===== src/rtl/numarator_invers_mmss.sv =====
// numarator_invers_mmss: mm:ss countdown timer with four BCD digit outputs.
// Loads a clamped preset, decrements once per 1 Hz tick enable and raises an
// alarm at 00:00.
// Optional build macro NUMARATOR_AUTO_RELOAD_EN: on reaching 00:00 the count
// reloads from the preset and keeps running (done still pulses, no alarm).
//
// state     | meaning
// ----------+------------------------------------------------------------
// S_IDLE    | preset loaded or acknowledged; count frozen, waiting for start
// S_RUN     | counting down one step per tick
// S_PAUSED  | started but frozen while pauza is high
// S_EXPIRED | reached 00:00; alarm held until start or load

module numarator_invers_mmss #(
  parameter int MAX_MIN = 59
) (
  input  logic       clk_in,
  input  logic       reset,
  input  logic       tick,
  input  logic       load,
  input  logic [6:0] min_set,
  input  logic [5:0] sec_set,
  input  logic       start,
  input  logic       pauza,
  output logic [3:0] BCD0,
  output logic [3:0] BCD1,
  output logic [3:0] BCD2,
  output logic [3:0] BCD3,
  output logic       running,
  output logic       done,
  output logic       alarm
);

  typedef enum logic [1:0] {
    S_IDLE    = 2'd0,
    S_RUN     = 2'd1,
    S_PAUSED  = 2'd2,
    S_EXPIRED = 2'd3
  } state_t;

  localparam logic [6:0] MAX_MIN_C = 7'(MAX_MIN);
  localparam logic [5:0] MAX_SEC_C = 6'd59;

  state_t     state_q;
  logic [6:0] min_q;
  logic [5:0] sec_q;
  logic [6:0] rl_min_q;
  logic [5:0] rl_sec_q;
  logic       running_q;
  logic       done_q;
  logic       alarm_q;

  logic [6:0] min_clamp_d;
  logic [5:0] sec_clamp_d;
  logic       count_zero;
  logic       last_step;

  assign min_clamp_d = (min_set > MAX_MIN_C) ? MAX_MIN_C : min_set;
  assign sec_clamp_d = (sec_set > MAX_SEC_C) ? MAX_SEC_C : sec_set;
  assign count_zero  = (min_q == 7'd0) && (sec_q == 6'd0);
  // 00:01 is the only value whose next decrement lands on 00:00
  assign last_step   = (min_q == 7'd0) && (sec_q == 6'd1);

  function automatic logic [3:0] bcd_tens(input logic [6:0] v);
    logic [6:0] t;
    t = v / 7'd10;
    return t[3:0];
  endfunction

  function automatic logic [3:0] bcd_units(input logic [6:0] v);
    logic [6:0] t;
    logic [6:0] u;
    t = v / 7'd10;
    u = v - (t * 7'd10);
    return u[3:0];
  endfunction

  // Timer FSM: load beats start beats tick; count, reload and flags all registered
  always_ff @(posedge clk_in or negedge reset) begin
    if (!reset) begin
      state_q   <= S_IDLE;
      min_q     <= 7'd0;
      sec_q     <= 6'd0;
      rl_min_q  <= 7'd0;
      rl_sec_q  <= 6'd0;
      running_q <= 1'b0;
      done_q    <= 1'b0;
      alarm_q   <= 1'b0;
    end else begin
      done_q <= 1'b0;
      if (load) begin
        min_q     <= min_clamp_d;
        sec_q     <= sec_clamp_d;
        rl_min_q  <= min_clamp_d;
        rl_sec_q  <= sec_clamp_d;
        state_q   <= S_IDLE;
        running_q <= 1'b0;
        alarm_q   <= 1'b0;
      end else begin
        case (state_q)
          S_IDLE: begin
            // starting from 00:00 would expire with no time elapsed, so it is refused
            if (start && !count_zero) begin
              state_q   <= pauza ? S_PAUSED : S_RUN;
              running_q <= 1'b1;
            end
          end
          S_RUN: begin
            if (pauza) begin
              state_q <= S_PAUSED;
            end else if (tick && !count_zero) begin
              if (last_step) begin
`ifdef NUMARATOR_AUTO_RELOAD_EN
                min_q  <= rl_min_q;
                sec_q  <= rl_sec_q;
                done_q <= 1'b1;
`else
                min_q     <= 7'd0;
                sec_q     <= 6'd0;
                state_q   <= S_EXPIRED;
                running_q <= 1'b0;
                done_q    <= 1'b1;
                alarm_q   <= 1'b1;
`endif
              end else if (sec_q != 6'd0) begin
                sec_q <= sec_q - 6'd1;
              end else begin
                min_q <= min_q - 7'd1;
                sec_q <= MAX_SEC_C;
              end
            end
          end
          S_PAUSED: begin
            if (!pauza) begin
              state_q <= S_RUN;
            end
          end
          S_EXPIRED: begin
            if (start) begin
              state_q <= S_IDLE;
              alarm_q <= 1'b0;
            end
          end
          default: begin
            state_q   <= S_IDLE;
            running_q <= 1'b0;
          end
        endcase
      end
    end
  end

  // Display digits follow the registered count with no extra latency
  always_comb begin
    BCD0 = bcd_units({1'b0, sec_q});
    BCD1 = bcd_tens({1'b0, sec_q});
    BCD2 = bcd_units(min_q);
    BCD3 = bcd_tens(min_q);
  end

  assign running = running_q;
  assign done    = done_q;
  assign alarm   = alarm_q;

endmodule


===== config.mk =====
export PLATFORM = asap7
export DESIGN_NAME = numarator_invers_mmss
export DESIGN_NICKNAME = d
export VERILOG_FILES = /design/src/rtl/numarator_invers_mmss.sv
export SDC_FILE = /design/constraint.sdc
export NUM_CORES = 1
export LEC_CHECK = 0
export BUFFER_PORTS_ARGS = -buffer_cell BUFx2_ASAP7_75t_R
export CAP_MARGIN = 5
export CORE_MARGIN = 1.2
export CORE_UTILIZATION = 60
export CORNER = BC
export DETAILED_ROUTE_END_ITERATION = 6
export PLACE_DENSITY = 0.88
export SYNTH_ARGS = -nofsm -noshare
export SYNTH_HDL_FRONTEND = slang
export SYNTH_SLANG_ARGS = --single-unit
export TNS_END_PERCENT = 1

===== constraint.sdc =====
# times in ps, capacitances in fF
create_clock -name clk_in -period 905 [get_ports clk_in]
set_clock_uncertainty 20 [all_clocks]
set_input_delay 226.25 -clock clk_in [delete_from_list [all_inputs] [get_ports clk_in]]
set_output_delay 226.25 -clock clk_in [all_outputs]
set_load 1 [all_outputs]

After elaboration in Yosys (flattened, before gate mapping)
Cells that the tools add are included.
{"block": "op_classes", "addsub": 4, "n_mul": 2, "n_div": 2, "order_cmp": 2, "n_eq_ne": 14, "n_mux": 40, "reduce_logical": 18}
{"op": "$mux 7", "n": 7}
{"op": "$mux 6", "n": 7}
{"op": "$ne 3x3->1 const B", "n": 7}
{"op": "$mux 2", "n": 8}
{"op": "$mux 1", "n": 15}
{"op": "$reduce_and 5->1", "n": 3}
{"op": "$mul 7x3->3 const B", "n": 2}
{"op": "$ne 4x4->1 const B", "n": 2}
{"op": "$pmux 2 s4", "n": 1}
{"op": "$sub 4x4->4", "n": 2}
{"op": "$div 6x4->7 const B", "n": 1}
{"op": "$div 7x4->7 const B", "n": 1}
{"op": "$gt 7x6->1 const B", "n": 1}
{"op": "$logic_not 7->1", "n": 1}
{"op": "$sub 7x1->7 const B", "n": 1}
{"op": "$eq 6x1->1 const B", "n": 1}
{"op": "$gt 6x6->1 const B", "n": 1}
{"op": "$logic_not 6->1", "n": 1}
{"op": "$reduce_bool 3->1", "n": 2}
{"op": "$reduce_bool 6->1", "n": 1}
{"op": "$sub 6x1->6 const B", "n": 1}
{"op": "$eq 2x2->1 const B", "n": 2}
{"op": "$logic_and 1x1->1", "n": 4}
{"op": "$pmux 1 s2", "n": 2}
{"op": "7 further kinds", "n": 8}
{"block": "totals", "reg_bits": 18, "inputBits": 19, "elab_cells": 88}

Longest topological paths before layout
Gate-level depths: netlist of run 1.
{"block": "logic_depth", "depth_word": 8, "ltp_mapped": 11, "depth_no_buf": 9}

Least setup slack after synthesis of run 1
No wires, ideal clock.
{"block": "synth_path", "kind": "register to output", "from": "register min_q[1]", "to": "output BCD2[3]", "t_arrival_ps": 228.6, "slack_ps": 430.2, "stages_incl_launch_ff": 11, "n_path_buf": 2, "path_cell_list": "DFFASRHQNx1 BUFx6f NOR2x1 OA211x2 OA31x2 AO221x1 BUFx3 AND2x2 FAx1 AND3x1 AO32x1"}
{"block": "synth_via", "elab_chain_cells": 3}
{"element": "start: declaration", "line_no": "45", "rtl": "logic [6:0] min_q;"}
{"element": "start signal: assignment", "line_no": "92", "rtl": "min_q <= min_clamp_d;"}
{"element": "start signal: assignment", "line_no": "128", "rtl": "min_q <= min_q - 7'd1;"}
{"element": "$div 7x4->7"}
{"element": "via BCD3[0]", "line_no": "28", "rtl": "output logic [3:0] BCD3,"}
{"element": "$mul 7x3->3", "line_no": "74", "rtl": "u = v - (t * 7'd10);"}
{"element": "$sub 4x4->4", "line_no": "74"}
{"element": "end: declaration", "line_no": "27", "rtl": "output logic [3:0] BCD2,"}
The timed path passes the listed nets, and every way through them passes these cells.

Worst setup path after layout of run 1
{"block": "layout_path", "from": "register min_q[5]", "to": "output BCD2[3]"}
{"block": "layout_via", "elab_chain_cells": 3}
{"element": "$div 7x4->7", "line_no": "73", "rtl": "t = v / 7'd10;"}
{"element": "$mul 7x3->3", "line_no": "74"}
{"element": "$sub 4x4->4", "line_no": "74"}
Every way passes these cells.

==> key figures, run 1 <==
CTS
  – Post-CTS Setup Inserts: 0
  – TritonCTS clock tree: done
  – Post-CTS sizing: 0
  – Cts-stage hold buffer count: 0
  – Max clock buf depth: 2
  – Clock sinks: 18
  – Worst-Skew Late Latency: 33 ps
  – Cts bufs inserted: 3
  – H-tree level count: 1
  – CTS clock-pin slew for the worst setup and hold paths: 23 ps
  – CTS root buf: BUFx2

Global routing
  – Wire length of the first global-routing pass: 988 microns
  – GRT Total Usage: 8.26%
  – Total grt overflow: 0
  – Number of global-route vias before repair: 2255
  – Largest net degree at the start of global routing: 23

Power
  – Pint: 83.6 uW
  – Peak VDD IR: 819 uV
  – Total chip power: 145 uW
  – Net Sw Frac: 42.2%
  – Comb pwr share: 58.1%
  – Leakage power: 0.0180 uW
  – Pwr Density: 4370 nW/um^2
  – Sw Pwr: 61.0 uW
  – Clk network pwr share: 9.5%
  – Sequential share of power: 32.4%

Setup path
  – CP endpoint kind: output pin
  – Critical Path, Cell by Cell: INVx1 -> OA211x2 -> OA31x2 -> AO221x1 -> AND2x2 -> FAx1 -> INVx1 -> AOI21x1 -> AO32x1 -> BUFx2
  – Slowest stage delay, CP: 85 ps
  – Crit path DAT: 334 ps
  – Slowest CP cell: DFFASRHQNx1
  – Crit path required time: 659 ps
  – Reg-to-reg endpoint: min_q[3]
  – Worst setup SP type: register
  – CP most frequent cell: INVx1
  – Reg-to-reg critical path startpoint: sec_q[2]
  – R2R depth: 5
  – Flop2flop setup slack: 643 ps
  – Critical path type: register to output pin
  – Max FO, Critical Path: 17

Synthesis
  – Adder-Cell Fraction of Synth Area: 2.24%
  – Largest family of logic cells by synthesized area: simple AND/OR/NAND/NOR gates
  – Synth unique cells: 49
  – Top_reg_cell synth: DFFASRHQNx1
  – Mapped cell area: 29.9 sq um
  – Sequential area share after synthesis: 22.8%
  – Synth area leaders: DFFASRHQNx1, AO21x1, XNOR2x2
  – Post-synth top area cell: DFFASRHQNx1
  – Post-synth top area share: 22.8%
  – Post-Syn Area per Cell: 0.125 sq um
  – Compound-Gate Fraction of Synth Area: 28.7%
  – Synth warn: 1
  – Simple-gate portion of the synthesized area: 29.4%
  – Xor/xnor share of the synthesized area: 6.44%
  – Post-synth ARST share: 100%
  – Post-synthesis register bit count: 18
  – Post-synthesis instance total: 239

Place
  – Number of I/O port buffers: 36
  – Routability cong.: 0.509
  – Place WS: 367 ps
  – HPWL after detailed placement: 460 microns

Detailed routing
  – Router iterations before antenna repair: 4
  – Drt via density: 7.45
  – Post-route DRC: 0
  – Via count: 2437
  – Wire per inst: 1.80 microns
  – Initial DRC count: 67
  – ANT nets after route: 0
  – Post-Route WL: 590 microns

Die
  – Die Height: 9.46 microns
  – Core area: 47.0 sq um
  – Io pins: 38
  – Initial Util: 63.5%
  – Die area: 89.4 sq um
  – Num rows: 25
  – Die width: 9.46 microns

STA
  – Tmin final: 580 ps
  – Final setup violation count: 0
  – Worst-Margin Slew: 98.9 ps
  – Setup ws final: 325 ps
  – Final count of hold timing violations: 0
  – Period utilization: 64.1%
  – Slew headroom: 69.1%
  – Max Clock Freq: 1720 MHz
  – Final max-slew violation count: 0
  – RSZ-0062 raised after global routing: false
  – Total negative slack: 0 ps

Finish
  – Syn-to-layout area delta: 10.9%
  – Fin nets: 300
  – # diodes: 0
  – Share of cells above drive strength 1: 37.9%
  – Most frequent cells in the layout: BUFx2, INVx1, AO21x1, DFFASRHQNx1, TIEHIx1
  – Most common cell after layout, fill and taps aside: BUFx2
  – Post-layout util: 70.4%

Min path
  – WHS Path Cells: 1
  – Hold Crit Endpoint: running
  – Hold path startpoint: running
  – Hold Path Class: register to register

Status
  – Status: complete, no violations

Flow run
  – Max Cap Viol: 0
==> metrics by stage <==
stage          cells  hold slack (ps)  instance area [sq um]
2_1_floorplan    256             19.1                   30.6
3_3_place_gp     324             20.9                   32.9
3_5_place_dp     324             20.9                   32.9
4_1_cts          327             21.2                   33.1
5_1_grt          327             23.0                   33.1
6_report         327             21.6                   33.1
==> kinds of logic (layout without fill, tap and decap cells) <==
logic type | Yosys count | count (layout)
buffers and inverters | 46 | 67
xor gates and xnor gates | 12 | 12
other | 2 | 19
AOI/OAI and AO/OA | 71 | 71
and+or+nand+nor | 86 | 86
adders and majority gates | 4 | 4
DFF | 18 | 18
==> worst max-delay path by stage <==
stage / startpoint / cells past startpoint / to
2_1_floorplan: min_q[1] / 10 / BCD2[3]
3_3_place_gp: min_q[5] / 9 / BCD2[3]
3_5_place_dp: min_q[5] / 10 / BCD2[3]
5_1_grt: min_q[5] / 10 / BCD2[3]
6_report: min_q[5] / 10 / BCD2[3]
4_1_cts: min_q[5] / 10 / BCD2[3]
==> sequential cells by signal, summed over array words and instances, names as in the netlist <==
register	cells
min_q	7
alarm	1
state_q	2
running	1
sec_q	6
done	1
==> power by group through the flow <==
stage / Sequential [uW] / Combinational, uW / Clock [uW]
CTS: 46.6 / 84.3 / 13.9
global route: 47.6 / 88.3 / 14.6
finish: 46.8 / 84.0 / 13.8
global placement: 47.2 / 83.2 / 0
floorplan: 37.6 / 81.3 / 0
detailed placement: 47.4 / 84.2 / 0
==> final cells by class <==
class | instances | area (sq um)
multi-input cells | 173 | 19.9
flip-flops and latches | 18 | 6.82
repair buffers | 36 | 2.62
inverters | 28 | 1.22
tie cells | 19 | 0.831
fillers | 266 | 13.9
well taps | 50 | 1.46
clock buffers | 3 | 0.219
==> synth_stat cells (5+ instances only) <==
master / number
XNOR2x2: 9
AO21x1: 18
AND4x1: 5
AOI21x1: 7
AOI211x1: 5
INVx1: 28
OA21x2: 8
OA211x2: 10
OR4x1: 5
NOR2x1: 6
BUFx2: 8
AND3x1: 14
DFFASRHQNx1: 18
AO32x1: 5
AND2x2: 15
OR3x1: 14
NAND2x1: 7
==> critical path, delay by kind of cell, from the launching register on <==
kind / cells / cell delay [ps]
flops: 1 / 85
buf+inv: 3 / 62
fa+ha+maj: 1 / 19
simple gates: 1 / 19
compound gates: 5 / 112
==> metal layers <==
metal  track usage (%)  vias to the layer above  routed length [microns]
M6                   0                        0                        0
M5                2.53                        0                       20
M2                18.6                     1323                      209
M3                16.7                      172                      292
M1                   -                      923                        -
M7                   0                        -                        0
M4                2.16                       19                       67
Power figures use the tool's default switching activity.
==> run 2: changes to the inputs <==
CORE_UTILIZATION = 52   (was 60)
PLACE_DENSITY = 0.82   (was 0.88)
clock period = 473 ps   (was 905 ps; I/O delays follow)
==> key figures, run 2 (same netlist as run 1, synthesis figures left out) <==
Finish
  – Most frequent cells in the layout: BUFx2, INVx1, AO21x1, DFFASRHQNx1, TIEHIx1
  – Share of cells above drive strength 1: 39.0%
  – Most common cell after layout, fill and taps aside: BUFx2
  – Post-layout util: 61.7%
  – Syn-to-layout area delta: 13.0%
  – Most flop-heavy register: min_q
  – Fin nets: 304
  – Max FFs per register: 7
  – Largest registers: min_q (7), sec_q (6), state_q (2)
  – # diodes: 0
  – Fin cells: 336

Setup path
  – Reg-to-reg endpoint: min_q[3]
  – Crit path DAT: 309 ps
  – End point of the critical path: BCD2[3]
  – Max FO, Critical Path: 10
  – Critical Path, Cell by Cell: INVx1 -> OA211x2 -> OA31x2 -> AO221x1 -> AND2x2 -> FAx1 -> AND3x1 -> AO32x1 -> BUFx2
  – Critical Path Start: min_q[5]
  – Slowest CP cell: DFFASRHQNx1
  – Reg-to-reg critical path startpoint: sec_q[2]
  – CP endpoint kind: output pin
  – R2R depth: 5
  – Slowest stage delay, CP: 70 ps
  – Flop2flop setup slack: 213 ps
  – Worst setup SP type: register
  – Critical path type: register to output pin
  – Crit path required time: 335 ps

Place
  – Routability cong.: 0.527
  – HPWL after detailed placement: 460 microns
  – Place WS: 67.1 ps
  – Number of I/O port buffers: 36
  – Dpl cells: 332

Detailed routing
  – Router iterations before antenna repair: 3
  – ANT nets after route: 0
  – Initial DRC count: 67
  – Post-Route WL: 593 microns
  – Drt via density: 7.14
  – Post-route DRC: 0
  – Via count: 2399
  – Wire per inst: 1.76 microns

Die
  – Io pins: 38
  – Initial Util: 54.6%
  – Die area: 99.6 sq um
  – Die Height: 9.98 microns
  – Die width: 9.98 microns
  – Num rows: 27
  – Core area: 54.7 sq um

Global routing
  – GR Util M2: 17.6%
  – Total grt overflow: 0
  – Wire length of the first global-routing pass: 976 microns
  – Largest net degree at the start of global routing: 23
  – M3 GRT Util: 14.1%
  – Busiest grt layer: M2
  – GR Util M4: 1.72%
  – Number of global-route vias before repair: 2145
  – GRT Total Usage: 7.31%

STA
  – Tmin final: 447 ps
  – Period utilization: 94.6%
  – Worst-Margin Slew: 87.6 ps
  – Final setup violation count: 0
  – Setup ws final: 25.5 ps
  – Max Clock Freq: 2230 MHz
  – Final count of hold timing violations: 0
  – Total negative slack: 0 ps
  – Final max-slew violation count: 0
  – RSZ-0062 raised after global routing: false
  – Worst hold margin: 21.8 ps
  – Slew headroom: 72.6%

CTS
  – H-tree level count: 1
  – Clock sinks: 18
  – Post-CTS sizing: 0
  – Cts bufs inserted: 3
  – CTS root buf: BUFx2
  – Max clock buf depth: 2
  – Post-CTS Setup Inserts: 0
  – Worst-Skew Late Latency: 34 ps
  – TritonCTS clock tree: done
  – CTS clock-pin slew for the worst setup and hold paths: 24 ps
  – Cts-stage hold buffer count: 0

Power
  – Peak VDD IR: 1550 uV
  – Pwr Density: 8580 nW/um^2
  – Leakage power: 0.0184 uW

Status
  – Status: complete, no violations

Min path
  – Hold Path Class: register to register

Flow run
  – Max Cap Viol: 0
run 2: per-stage QoR:
stage                     cell area, sq um  total power, uW
after floorplan                       30.6              227
after global placement                33.4              253
after detailed placement              33.4              254
after CTS                             33.8              291
after global routing                  33.8              301
final                                 33.8              290
run 2: cell type report:
class / instances / area [sq um]
Clock buffer: 4 / 0.394
Inverter: 28 / 1.22
Timing Repair Buffer: 40 / 2.97
Tie cell: 19 / 0.831
Multi-Input combinational cell: 173 / 19.9
Sequential cell: 18 / 6.82
Fill cell: 306 / 21.0
Tap cell: 54 / 1.57
run 2: worst min-delay path by stage:
stage	from	end	slack [ps]	cells after the start
finish	running	running	22	1
global route	running	running	24	1
floorplan	running	running	19	1
CTS	running	running	22	1
detailed placement	running	running	21	1
global placement	running	running	21	1
run 2: critical path, delay by kind of cell, from the launching register on:
kind,cells,cell delay [ps]
adders and majority gates,1,19
and+or+nand+nor,2,42
AOI/OAI and AO/OA,4,99
buffers and inverters,2,44
DFF,1,70
run 2: power breakdown:
group	leakage, uW	internal, uW	total [uW]	switching (uW)
sequential	0.00213	59.5	83.5	23.9
combinational	0.0160	93.7	169	75.5
clock	0.000283	18.1	37.1	19.0
run 2: metal layers:
metal | up-vias | wire (microns)
M2 | 1305 | 231
M4 | 22 | 58
M1 | 931 | -
M6 | 0 | 0
M3 | 141 | 282
M5 | 0 | 21
M7 | - | 0
==> run 3: changes to the inputs <==
ABC_AREA = 1   (was default)
CORE_UTILIZATION = 57   (was 52)
PLACE_DENSITY = 0.85   (was 0.82)
clock period = 460 ps   (was 473 ps; I/O delays follow)
==> key figures, run 3 <==
Status
  – Status: complete, no violations

Die
  – Die Height: 9.30 microns
  – Die area: 86.5 sq um
  – Initial Util: 58.6%
  – Die width: 9.30 microns
  – Io pins: 38
  – Core area: 46.3 sq um
  – Num rows: 25

Global routing
  – GRT Total Usage: 7.06%
  – Wire length of the first global-routing pass: 817 microns
  – Largest net degree at the start of global routing: 19
  – Total grt overflow: 0
  – Number of global-route vias before repair: 2002

Detailed routing
  – Post-Route WL: 489 microns
  – Wire per inst: 1.46 microns
  – Via count: 2092
  – ANT nets after route: 0
  – Initial DRC count: 39
  – Post-route DRC: 0
  – Router iterations before antenna repair: 2
  – Drt via density: 6.23

Place
  – Number of I/O port buffers: 36
  – HPWL after detailed placement: 397 microns
  – Routability cong.: 0.521

Synthesis
  – Mapped cell area: 27.1 sq um
  – Synth area leaders: DFFASRHQNx1, AO21x1, NOR2x1
  – Synth unique cells: 39
  – Post-synth ARST share: 100%
  – Top_reg_cell synth: DFFASRHQNx1
  – Post-synth top area cell: DFFASRHQNx1
  – Sequential area share after synthesis: 25.1%
  – Commonest cells in the synthesized netlist: INVx1, AO21x1, NOR2x1
  – Post-synthesis instance total: 233
  – Post-Syn Area per Cell: 0.117 sq um
  – Synth warn: 1
  – Post-synth top area share: 25.1%
  – Post-synthesis register bit count: 18
  – Dominant cell by count in the synthesized netlist: INVx1

Setup path
  – Crit path DAT: 308 ps
  – Crit. path cell count: 16
  – CP endpoint kind: output pin
  – Critical path type: register to output pin
  – Crit path required time: 325 ps
  – Critical Path, Cell by Cell: BUFx6f -> INVx8 -> NAND2x1 -> AOI21x1 -> OAI21x1 -> NAND2x1 -> NAND2x1 -> NOR2x1 -> OAI21x1 -> AOI21x1 -> OAI21x1 -> INVx1 -> FAx1 -> INVx1 -> AOI211x1 -> BUFx2
  – CP top delay family: compound AO/OA/AOI/OAI gates
  – R2R depth: 10
  – End point of the critical path: BCD2[3]
  – Worst setup SP type: register
  – Bufs and invs on worst path: 5
  – Flop2flop setup slack: 162 ps
  – Reg-to-reg endpoint: min_q[2]
  – Reg-to-reg critical path startpoint: min_q[2]
  – Max FO, Critical Path: 6
  – Slowest stage delay, CP: 45 ps
  – Slowest CP cell: DFFASRHQNx1
  – Critical Path Start: min_q[6]

Finish
  – # diodes: 0
  – Syn-to-layout area delta: 17.5%
  – Most flop-heavy register: min_q
  – Max FFs per register: 7
  – Most frequent cells in the layout: BUFx2, INVx1, NOR2x1, AO21x1
  – FILL cells: 266
  – Largest registers: min_q (7), sec_q (6), state_q (2)
  – Most common cell after layout, fill and taps aside: BUFx2
  – Fin nets: 308
  – Share of cells above drive strength 1: 31.5%

CTS
  – H-tree level count: 1
  – TritonCTS clock tree: done
  – Clock sinks: 18
  – Max clock buf depth: 2
  – Worst-Skew Late Latency: 34 ps
  – Cts bufs inserted: 3
  – CTS clock-pin slew for the worst setup and hold paths: 24 ps
  – CTS root buf: BUFx2
  – Post-CTS sizing: 0

STA
  – Final count of hold timing violations: 0
  – Max Clock Freq: 2260 MHz
  – RSZ-0062 raised after global routing: false
  – Period utilization: 96.2%
  – Slew headroom: 78.0%
  – Total negative slack: 0 ps
  – Final setup violation count: 0
  – Final max-slew violation count: 0
  – Worst-Margin Slew: 70.5 ps
  – Tmin final: 443 ps

Min path
  – WHS Path Cells: 1
  – Hold Path Class: register to register

Power
  – Pwr Density: 13400 nW/um^2
  – Peak VDD IR: 2110 uV
  – Total chip power: 428 uW
  – Leakage power: 0.0170 uW

Flow run
  – Max Cap Viol: 0
[run 3: cell types whose count changed after synthesis, sizes merged, moves of 6 or more]
cell,before,now
NOR2,6,26
INV,28,41
OR3,14,1
OAI21,4,16
NAND2,8,18
OA211,10,1
XNOR2,9,0
AO21,18,25
BUF,18,11
AND4,8,2
AND5,6,0
AOI21,7,13
[run 3: metrics by stage]
stage	instances	hold WS, ps	utilization [%]	setup WS (ps)	instance area [sq um]
after global routing	336	20.0	68.9	2.37	31.9
after floorplan	250	16.9	-	61.3	27.9
final	336	19.3	68.9	17.3	31.9
after CTS	331	19.0	67.9	2.51	31.4
after global placement	325	18.2	66.6	44.0	30.8
after detailed placement	325	18.5	66.6	36.9	30.8
[run 3: final cells by class]
cell class	count	area (sq um)	share of cell area, %
Tap cell	50	1.46	4.57
Clock buffer	4	0.394	1.23
Inverter	41	1.94	6.08
Sequential cell	18	6.82	21.4
Tie cell	19	0.831	2.61
Timing Repair Buffer	43	3.30	10.3
Multi-Input combinational cell	161	17.1	53.8
[run 3: layer usage]
| metal | track usage (%) | vias up | wire length [microns] |
|---|---|---|---|
| M1 | - | 837 | - |
| M2 | 15.1 | 1117 | 178 |
| M3 | 15.0 | 111 | 252 |
| M4 | 1.40 | 27 | 33 |
| M5 | 2.57 | 0 | 24 |
| M6 | 0 | 0 | 0 |
| M7 | 0 | - | 0 |
[run 3: worst register-to-register path: cells and delay by family, from the launching register on]
kind,cells,stage delay [ps]
and+or+nand+nor,6,116
DFF,1,70
AOI/OAI and AO/OA,3,58
buffers and inverters,1,24
[run 3: logic make-up after synthesis]
kind of cell	share of synthesized area, %
AO/OA/AOI/OAI	28.6
AND/OR/NAND/NOR	28.9
adder cells (fa/ha/maj)	1.50
flip-flops	25.1
buffers and inverters	11.4
other	0.322
XOR/XNOR	4.14
[run 3: timing repair]
action | 4_1_cts | 5_1_grt
setup buffers | 2 | 5
pin swaps | 0 | 1
hold buffers | 0 | 0
endpoints found under the setup margin | 1 | 2
[run 3: worst min-delay path by stage]
| stage | from | to | slack, ps |
|---|---|---|---|
| floorplan | running | running | 17 |
| global placement | alarm | alarm | 18 |
| detailed placement | running | running | 18 |
| CTS | running | running | 19 |
| global route | running | running | 20 |
| finish | running | running | 19 |
[run 3: report_power, final]
group          switching (uW)  internal (uW)
clock network            19.3           18.6
registers                26.4           70.4
logic                     151            142
total                     197            231
